## src/rtl/tile_pkg.sv

```systemverilog
// Shared types and helpers for the tile array interface (writer and reader ends).
package tile_pkg;

    localparam int TILE_ROWS   = 8;
    localparam int TILE_COLS   = 16;
    localparam int TILE_DATA_W = 8;
    // Wide enough to hold ROWS*COLS at the 256x256 maximum.
    localparam int LEN_W       = 17;

    typedef logic [TILE_DATA_W-1:0] elem_t;
    typedef elem_t tile_t [0:TILE_ROWS-1][0:TILE_COLS-1];

    typedef enum logic {
        IDLE = 1'b0,
        SEND = 1'b1
    } ser_state_e;

    // A zero or oversized request means "the whole tile".
    function automatic logic [LEN_W-1:0] clip_len(input logic [15:0] len,
                                                  input logic [LEN_W-1:0] total);
        logic [LEN_W-1:0] l;
        l = {1'b0, len};
        if ((l == '0) || (l > total)) begin
            return total;
        end
        return l;
    endfunction

endpackage

```

## src/rtl/tile_rc_counter.sv

```systemverilog
// Row/column wrap counter for walking a tile in row-major order; shared with the deserializer.
module tile_rc_counter
    import tile_pkg::*;
#(
    parameter int ROWS  = 8,
    parameter int COLS  = 16,
    parameter int ROW_W = (ROWS > 1) ? $clog2(ROWS) : 1,
    parameter int COL_W = (COLS > 1) ? $clog2(COLS) : 1
) (
    input  logic             clk,
    input  logic             rst_n,
    input  logic             clr_i,
    input  logic             en_i,
    output logic [ROW_W-1:0] row_nxt_o,
    output logic [COL_W-1:0] col_nxt_o,
    output logic             last_o
);

    logic [ROW_W-1:0] row_q, row_d;
    logic [COL_W-1:0] col_q, col_d;
    logic             col_wrap;
    logic             row_wrap;

    always_comb begin
        col_wrap  = (col_q == COL_W'(COLS - 1));
        row_wrap  = (row_q == ROW_W'(ROWS - 1));
        last_o    = col_wrap && row_wrap;
        col_nxt_o = col_wrap ? '0 : col_q + COL_W'(1);
        row_nxt_o = row_q;
        if (col_wrap) begin
            row_nxt_o = row_wrap ? '0 : row_q + ROW_W'(1);
        end

        row_d = row_q;
        col_d = col_q;
        if (clr_i) begin
            row_d = '0;
            col_d = '0;
        end else if (en_i) begin
            row_d = row_nxt_o;
            col_d = col_nxt_o;
        end
    end

    always_ff @(posedge clk or negedge rst_n) begin
        if (!rst_n) begin
            row_q <= '0;
            col_q <= '0;
        end else begin
            row_q <= row_d;
            col_q <= col_d;
        end
    end

endmodule

```

## src/rtl/tile_serializer.sv

```systemverilog
// Captures a whole tile in one cycle and drains it row-major as a byte valid/ready stream.
// Optional TILE_SERIALIZER_LAST_EN adds byte_last_o / row_last_o framing outputs.
module tile_serializer
    import tile_pkg::*;
#(
    parameter int ROWS   = 8,
    parameter int COLS   = 16,
    parameter int DATA_W = 8
) (
    input  logic              clk,
    input  logic              rst_n,
    input  logic [DATA_W-1:0] tile_i [0:ROWS-1][0:COLS-1],
    input  logic [15:0]       tile_len_i,
    input  logic              tile_valid_i,
    output logic              tile_ready_o,
    output logic [DATA_W-1:0] byte_o,
    output logic              byte_valid_o,
    input  logic              byte_ready_i,
    output logic              busy_o,
    output logic              done_o
`ifdef TILE_SERIALIZER_LAST_EN
    ,
    output logic              byte_last_o,
    output logic              row_last_o
`endif
);

    localparam int TOTAL = ROWS * COLS;
    localparam int ROW_W = (ROWS > 1) ? $clog2(ROWS) : 1;
    localparam int COL_W = (COLS > 1) ? $clog2(COLS) : 1;
    localparam logic [LEN_W-1:0] TOTAL_L = LEN_W'(TOTAL);

    ser_state_e        state_q, state_d;
    logic [DATA_W-1:0] buf_q [0:ROWS-1][0:COLS-1];
    logic [DATA_W-1:0] buf_d [0:ROWS-1][0:COLS-1];
    logic [LEN_W-1:0]  len_q, len_d;
    logic [15:0]       sent_q, sent_d;
    logic [DATA_W-1:0] byte_q, byte_d;
    logic              vld_q, vld_d;
    logic              done_q, done_d;

    logic              cnt_clr;
    logic              cnt_en;
    logic [ROW_W-1:0]  row_nxt;
    logic [COL_W-1:0]  col_nxt;
    logic              pos_last;
    logic              xfer;
    logic              last_xfer;
    logic [LEN_W-1:0]  len_clip;

`ifdef TILE_SERIALIZER_LAST_EN
    logic              blast_q, blast_d;
    logic              rlast_q, rlast_d;
`endif

    tile_rc_counter #(
        .ROWS  (ROWS),
        .COLS  (COLS),
        .ROW_W (ROW_W),
        .COL_W (COL_W)
    ) u_rc (
        .clk       (clk),
        .rst_n     (rst_n),
        .clr_i     (cnt_clr),
        .en_i      (cnt_en),
        .row_nxt_o (row_nxt),
        .col_nxt_o (col_nxt),
        .last_o    (pos_last)
    );

    always_comb begin
        state_d  = state_q;
        buf_d    = buf_q;
        len_d    = len_q;
        sent_d   = sent_q;
        byte_d   = byte_q;
        vld_d    = vld_q;
        done_d   = 1'b0;
        cnt_clr  = 1'b0;
        cnt_en   = 1'b0;
        len_clip = clip_len(tile_len_i, TOTAL_L);
        xfer     = vld_q && byte_ready_i;
        // The position check keeps the walk inside the tile even if len_q were ever corrupt.
        last_xfer = xfer && (({1'b0, sent_q} == (len_q - LEN_W'(1))) || pos_last);
`ifdef TILE_SERIALIZER_LAST_EN
        blast_d  = blast_q;
        rlast_d  = rlast_q;
`endif

        case (state_q)
            IDLE: begin
                if (tile_valid_i) begin
                    buf_d   = tile_i;
                    len_d   = len_clip;
                    sent_d  = '0;
                    cnt_clr = 1'b1;
                    byte_d  = tile_i[0][0];
                    vld_d   = 1'b1;
                    state_d = SEND;
`ifdef TILE_SERIALIZER_LAST_EN
                    blast_d = (len_clip == LEN_W'(1));
                    rlast_d = (COLS == 1) || (len_clip == LEN_W'(1));
`endif
                end
            end
            SEND: begin
                if (last_xfer) begin
                    vld_d   = 1'b0;
                    done_d  = 1'b1;
                    state_d = IDLE;
                end else if (xfer) begin
                    sent_d = sent_q + 16'd1;
                    cnt_en = 1'b1;
                    byte_d = buf_q[row_nxt][col_nxt];
`ifdef TILE_SERIALIZER_LAST_EN
                    blast_d = (({1'b0, sent_q} + LEN_W'(2)) == len_q);
                    rlast_d = (col_nxt == COL_W'(COLS - 1)) ||
                              (({1'b0, sent_q} + LEN_W'(2)) == len_q);
`endif
                end
            end
            default: state_d = IDLE;
        endcase
    end

    always_ff @(posedge clk or negedge rst_n) begin
        if (!rst_n) begin
            state_q <= IDLE;
            len_q   <= '0;
            sent_q  <= '0;
            byte_q  <= '0;
            vld_q   <= 1'b0;
            done_q  <= 1'b0;
`ifdef TILE_SERIALIZER_LAST_EN
            blast_q <= 1'b0;
            rlast_q <= 1'b0;
`endif
        end else begin
            state_q <= state_d;
            len_q   <= len_d;
            sent_q  <= sent_d;
            byte_q  <= byte_d;
            vld_q   <= vld_d;
            done_q  <= done_d;
`ifdef TILE_SERIALIZER_LAST_EN
            blast_q <= blast_d;
            rlast_q <= rlast_d;
`endif
        end
    end

    // Tile storage is pure data and is intentionally left out of reset.
    always_ff @(posedge clk) begin
        buf_q <= buf_d;
    end

    assign tile_ready_o = (state_q == IDLE);
    assign busy_o       = (state_q == SEND);
    assign byte_o       = byte_q;
    assign byte_valid_o = vld_q;
    assign done_o       = done_q;
`ifdef TILE_SERIALIZER_LAST_EN
    assign byte_last_o  = blast_q;
    assign row_last_o   = rlast_q;
`endif

endmodule

```

## config.mk

```make
export PLATFORM = asap7
export DESIGN_NAME = tile_serializer
export DESIGN_NICKNAME = d
export VERILOG_FILES = /design/src/rtl/tile_pkg.sv /design/src/rtl/tile_rc_counter.sv /design/src/rtl/tile_serializer.sv
export SDC_FILE = /design/constraint.sdc
export NUM_CORES = 1
export LEC_CHECK = 0
export ABC_CLOCK_PERIOD_IN_PS = 499
export BUFFER_PORTS_ARGS = -buffer_cell BUFx2_ASAP7_75t_R
export CAP_MARGIN = 20
export CORE_ASPECT_RATIO = 2
export CORE_UTILIZATION = 40
export CORNER = TC
export DETAILED_ROUTE_END_ITERATION = 8
export GPL_ROUTABILITY_DRIVEN = 0
export SLEW_MARGIN = 20
export SYNTH_ARGS = -nofsm -noshare
export SYNTH_HDL_FRONTEND = slang
export SYNTH_SLANG_ARGS = --single-unit
```

## constraint.sdc

```tcl
# times in ps, capacitances in fF
create_clock -name clk -period 499 [get_ports clk]
set_input_delay 74.85 -clock clk [delete_from_list [all_inputs] [get_ports clk]]
set_output_delay 74.85 -clock clk [all_outputs]
set_load 1 [all_outputs]
```

=== After elaboration in Yosys (flattened, before gate mapping) ===
Cells that the tools add are included.

* Input bits: 1044
* Register bits: 1075
* Output and inout port bits: 12
* Word-level logic and storage cells: 199

* Multiplexer cells: 36
* Reductions and logical operators: 10
* $lt $le $gt $ge: 3
* Eq/ne operators: 7
* $add $sub $neg: 4
* Bitwise operators: 3

{| class="wikitable"
|+ Operators with widths
! operator !! count
|-
| $bmux W128 S3 || 1
|-
| $mux W128 || 2
|-
| $mux W16 || 3
|-
| $mux W8 || 5
|-
| $mux W17 || 2
|-
| $bmux W8 S4 || 1
|-
| $pmux W16 S2 || 1
|-
| $eq A16 B17 Y1 || 1
|-
| $sub A17 B1 Y17 const B || 1
|-
| $add A16 B1 Y16 const B || 1
|-
| $gt A16 B8 Y1 const B || 1
|-
| $logic_not A16 Y1 || 1
|-
| $pmux W8 S2 || 1
|-
| $mux W3 || 4
|-
| $mux W4 || 3
|-
| $mux W1 || 11
|-
| $ge A5 B5 Y1 const B || 1
|-
| $not A4 Y5 || 1
|-
| $add A4 B1 Y4 const B || 1
|-
| $eq A4 B4 Y1 const B || 1
|-
| $ge A4 B4 Y1 const B || 1
|-
| $ne A2 B1 Y1 const B || 2
|-
| $ne A2 B2 Y1 const B || 2
|-
| $not A3 Y4 || 1
|-
| 9 further kinds || 14
|}

=== Longest topological paths before layout ===
* Depth in word-level cells: 13
* Mapped depth: 13
* Gate-level depth less buffers: 9

=== By module ===
From an unflattened synthesis, not the netlist that was laid out.

* Cell total of the unflattened synthesis: 5378
* Area total of the unflattened synthesis: 706.911 µm²

{| class="wikitable"
|+ Modules (own cells, without submodules)
! module !! cells each !! seq. area each (µm²) !! area an instance (µm²) !! instances
|-
| tile_serializer || 5333 || 311.866 || 700.292 || 1
|-
| tile_rc_counter || 45 || 2.654 || 6.619 || 1
|}

=== Worst setup path after synthesis ===
Ideal clock, no wire load.

* Path kind: register to register
* Start point: register len_q[1]
* End point: register sent_q[15]
* Path buffers: 2
* Slack: 59.3 ps
* Data arrival time: 412.8 ps
* Clock period less this slack: 439.7 ps
* Cell stages (with the launch flop): 11
* Library setup time: 26.9 ps
* Data required time: 472.1 ps
* Path through: DFFASRHQNx1 AND4x1 AND3x1 XNOR2x2 OR3x1 OR5x1 NAND3x1 BUFx2 BUFx2 AOI221x1 AOI21x1

* Cells in the longest elaborated chain, start to end: 6

{| class="wikitable"
|+ Ends and longest elaborated chain
! element !! RTL line !! text
|-
| start, declared || tile_serializer.sv:36 || <nowiki>logic [LEN_W-1:0] len_q, len_d;</nowiki>
|-
| start signal, assigned || tile_serializer.sv:140 || <nowiki>len_q <= len_d;</nowiki>
|-
| $sub A17 B1 Y17 || tile_serializer.sv:84 || <nowiki>last_xfer = xfer && (({1'b0, sent_q} == (len_q - LEN_W'(1))) || pos_last);</nowiki>
|-
| $eq A16 B17 Y1 || tile_serializer.sv:84 ||
|-
| $logic_or A1 B1 Y1 || tile_serializer.sv:84 ||
|-
| $logic_and A1 B1 Y1 || tile_serializer.sv:84 ||
|-
| $ne A2 B2 Y1 (no line) || - ||
|-
| $reduce_and A3 Y1 (no line) || - ||
|-
| end signal, assigned || tile_serializer.sv:141 || <nowiki>sent_q <= sent_d;</nowiki>
|-
| end, declared || tile_serializer.sv:37 || <nowiki>logic [15:0] sent_q, sent_d;</nowiki>
|}

Every way passes these cells.
A chain may end at the register's enable or synchronous reset.

=== Final worst setup path ===
* Start point: register u_rc.col_q[2]
* End point: register byte_q[2] (netlist: byte_o[2])

* Cells in the longest elaborated chain, start to end: 12
* Elaborated cells between the ends (all ways): 20
* Classes of those cells: add/sub: 1; eq/ne: 2; mux: 11; bitwise: 2; reduce/logical: 4

{| class="wikitable"
|+ Ends and longest elaborated chain
! element !! RTL line !! text
|-
| start, declared || tile_rc_counter.sv:20 || <nowiki>logic [COL_W-1:0] col_q, col_d;</nowiki>
|-
| start signal, assigned || tile_rc_counter.sv:51 || <nowiki>col_q <= col_d;</nowiki>
|-
| $eq A4 B4 Y1 || tile_rc_counter.sv:25 || <nowiki>col_wrap = (col_q == COL_W'(COLS - 1));</nowiki>
|-
| $mux W3 || tile_rc_counter.sv:30 || <nowiki>if (col_wrap) begin</nowiki>
|-
| $not A3 Y4 (not written as such) || tile_serializer.sv:114 || <nowiki>byte_d = buf_q[row_nxt][col_nxt];</nowiki>
|-
| $bmux W128 S3 || tile_serializer.sv:114 ||
|-
| $mux W128 (not written as such) (2 in a row) || tile_serializer.sv:114 ||
|-
| $bmux W8 S4 || tile_serializer.sv:114 ||
|-
| $mux W8 (not written as such) (2 in a row) || tile_serializer.sv:114 ||
|-
| $mux W8 || tile_serializer.sv:111 || <nowiki>end else if (xfer) begin</nowiki>
|-
| $mux W8 || tile_serializer.sv:107 || <nowiki>if (last_xfer) begin</nowiki>
|-
| $pmux W8 S2 || tile_serializer.sv:90 || <nowiki>case (state_q)</nowiki>
|-
| end signal, assigned || tile_serializer.sv:142 || <nowiki>byte_q <= byte_d;</nowiki>
|-
| end, declared || tile_serializer.sv:38 || <nowiki>logic [DATA_W-1:0] byte_q, byte_d;</nowiki>
|}

Parallel ways exist; a longest one is shown, timed or not. The select of a mux whose other input is x is not followed.

==> results.json <==
{
  "outcome": "complete, but fails checks",
  "violations": "negative setup slack",
  "cts_tree": "done",
  "holdPathStages": 3,
  "io_buffers": 1055,
  "std_cell_rows": 220,
  "syn_inst": 5404,
  "drv_slew": 0,
  "avgSynthCellArea_um2": 0.131,
  "r2r_end": "byte_o[2]",
  "endpoint_kind": "flop",
  "antenna_left": 0,
  "io_pins": 1056,
  "netlist-cell-type-count": 37,
  "hpwlAfterDp_um": 17600,
  "timing.slew.headroom": 0.0815,
  "grt_pass1_wl_um": 33400,
  "crit_path_max_fanout": 109,
  "hold_viol_final": 0,
  "min_period_over_period": 1.02,
  "arrival_ps": 580,
  "hold_end": "buf_q[85]",
  "routed_wl_um": 23900,
  "ys_seq_area_frac": 0.444,
  "cts.path.max_buffers": 3,
  "max_freq_mhz": 1970,
  "routed_via_density": 7.46,
  "yosys_warnings": 1,
  "routedWlPerCell_um": 2.97,
  "critPathRequiredTime_ps": 571,
  "setup_viol": 6,
  "clk_pin_slew_ps": 21,
  "drive_gt1_frac": 0.500,
  "dieArea_um2": 1950,
  "fp.dieW_um": 31.8,
  "path_cells": "OR4x2 -> XNOR2x2 -> BUFx16f -> AND2x2 -> OR3x1 -> OA21x2 -> OA222x2 -> NAND3x1 -> AO21x1 -> AO31x2",
  "area_delta_synth_final_pct": 28.0,
  "ctsHtreeMaxLevel": 2,
  "min_period_ps": 508,
  "hold_path.startpoint": "tile_i[85]",
  "clk_latency_ps": 100,
  "leakage_nw": 767,
  "root_buffer": "BUFx16f",
  "r2r_cells": 10,
  "coreArea_um2": 1760,
  "cts_inserted_buffers": 51,
  "slowest_stage": "DFFASRHQNx1",
  "skew_ps": 13.9,
  "grt_max_degree": 130,
  "power_mw": 15.6,
  "hp-class": "input port to flop",
  "final_common_cell": "BUFx2",
  "synth_top_area_frac": 0.421,
  "slowest_delay_ps": 74,
  "rrSetupSlack_ps": -9,
  "initial_core_util": 0.402,
  "ys_ff_latch": 1066,
  "grt_overflow": 0,
  "synth_top_area_cell": "DFFHQNx1",
  "drc_errors": 0,
  "cellPowerDensity_nw_per_um2": 17200,
  "drt-initial-drc-count": 1648,
  "num_antenna_cells": 0,
  "cts_sinks": 1066,
  "grt_util_all_layers": 0.140,
  "rsz0062_at_grt": "true",
  "setup_ws_ps": -9.00,
  "crit_type": "flop to flop",
  "worst_slew_pin_slew_ps": 294,
  "mostFrequentLayoutCells": "2257 x BUFx2, 1209 x AO21x1, 1032 x NOR2x1",
  "grt_pass1_vias": 52200,
  "die_h_um": 61.5,
  "vias": 60100,
  "syn-cell-area_um2": 709,
  "final_nets": 8507,
  "cap_violations": 0,
  "rr_startpoint": "u_rc.col_q[2]",
  "cp-start-kind": "flop",
  "synthTopCellsByArea": "DFFHQNx1 42%, AO21x1 15%, NOR2x1 13%",
  "fin_util": 0.514,
  "ir_worst_vdd_mv": 8.15,
  "fillers": 8461,
  "dr.pass1.iters": 7
}
==> cells in the mapped netlist <==
cell	n
OR2x2	5
BUFx6f	4
OA222x2	17
AO22x1	15
XOR2x2	3
AO32x1	1
OA211x2	99
OR5x1	21
NAND3x1	19
BUFx2	416
OAI21x1	19
OA33x2	126
OR3x1	158
AND4x1	36
AOI21x1	3
AO21x1	1210
OA31x2	17
NOR3x1	2
TIEHIx1	1
AND3x1	65
AO31x2	8
DFFASRHQNx1	42
BUFx3	23
OR4x2	1
INVx1	35
BUFx4f	1
AOI211x1	1
XNOR2x1	1
XNOR2x2	13
DFFHQNx1	1024
AND2x2	883
AOI221x1	1
OAI22x1	3
NAND2x1	19
OA21x2	75
NOR2x1	1032
OR4x1	5
==> critical path, delay by kind of cell, from the launching register on <==
kind	cells	cell delay, ps
AO/OA/AOI/OAI	4	110
XOR/XNOR	1	41
buffers and inverters	1	28
flip-flops	1	74
AND/OR/NAND/NOR	4	162
==> stage by stage <==
stage | worst slack, ps | hold slack, ps | setup TNS [ps] | area, um^2 | cells
global route | -7.83 | 3.35 | -35.1 | 907 | 8056
global placement | -4.30 | 64.0 | -6.07 | 786 | 6743
floorplan | 59.3 | 53.7 | 0 | 710 | 5445
finish | -9.00 | 12.9 | -34.1 | 907 | 8056
detailed placement | -8.17 | 64.0 | -8.88 | 786 | 6743
CTS | 0.621 | 0.0101 | 0 | 901 | 8037
==> state kept, by name, summed over array words and instances (netlist names) <==
signal	cells
byte_o	8
u_rc.col_q	4
byte_valid_o	1
buf_q	1024
done_o	1
len_q	8
busy_o	1
sent_q	16
u_rc.row_q	3
==> cells by family (layout without fill, tap and decap cells) <==
family                 Yosys count  count (layout)  share of synthesized area
AND/OR/NAND/NOR               2246            2246                      0.281
other                            1              42                  0.0000617
flip-flops                    1066            1066                      0.444
buffers and inverters          479            2539                     0.0488
XOR/XNOR                        17              17                    0.00387
AO/OA/AOI/OAI                 1595            1595                      0.222
==> cell type report <==
cell class / count / area (um^2) / share of cell area
clock inverter: 18 / 1.90 / 0.00209
inverter: 35 / 1.53 / 0.00169
tap: 551 / 16.1 / 0.0177
sequential: 1066 / 315 / 0.347
timing repair buffer: 2409 / 184 / 0.203
clock buffer: 77 / 26.0 / 0.0287
multi-input combinational: 3858 / 360 / 0.397
tie: 42 / 1.84 / 0.00203
==> report_power, final <==
group,internal (mW),leakage (nW),total (mW),switching (mW)
clock,1.17,43.6,2.08,0.907
sequential,4.88,241,5.80,0.923
combinational,4.42,482,7.73,3.31
total,10.5,767,15.6,5.14
==> timing repair <==
action | 4_1_cts | 5_1_grt
resized for setup | 2 | 56
cloned | 0 | 9
setup buffers | 3 | 8
hold endpoints to repair | 1036 | 0
setup endpoints to repair | 5 | 8
pin swaps | 1 | 22
hold buffers | 1196 | 0
==> worst max path at each step <==
stage               depth (start not counted)         end     startpoint  slack (ps)
global placement                           10   byte_o[6]  u_rc.col_q[2]          -4
global route                               11   byte_o[3]  u_rc.col_q[2]          -8
finish                                     10   byte_o[2]  u_rc.col_q[2]          -9
floorplan                                  10  sent_q[15]       len_q[1]          59
detailed placement                         10   byte_o[4]  u_rc.col_q[2]          -8
CTS                                        10   byte_o[4]  u_rc.col_q[2]         0.6
==> metal layers <==
layer  up-vias  track usage  wire [um]
M1       22400            -          -
M2       32200        0.382       9340
M3        5136        0.230       9410
M4         302       0.0684       4810
M5           8       0.0157        368
M6           0            0          3
M7           -            0          0
Note: power is estimated with default switching activity, not from simulation.
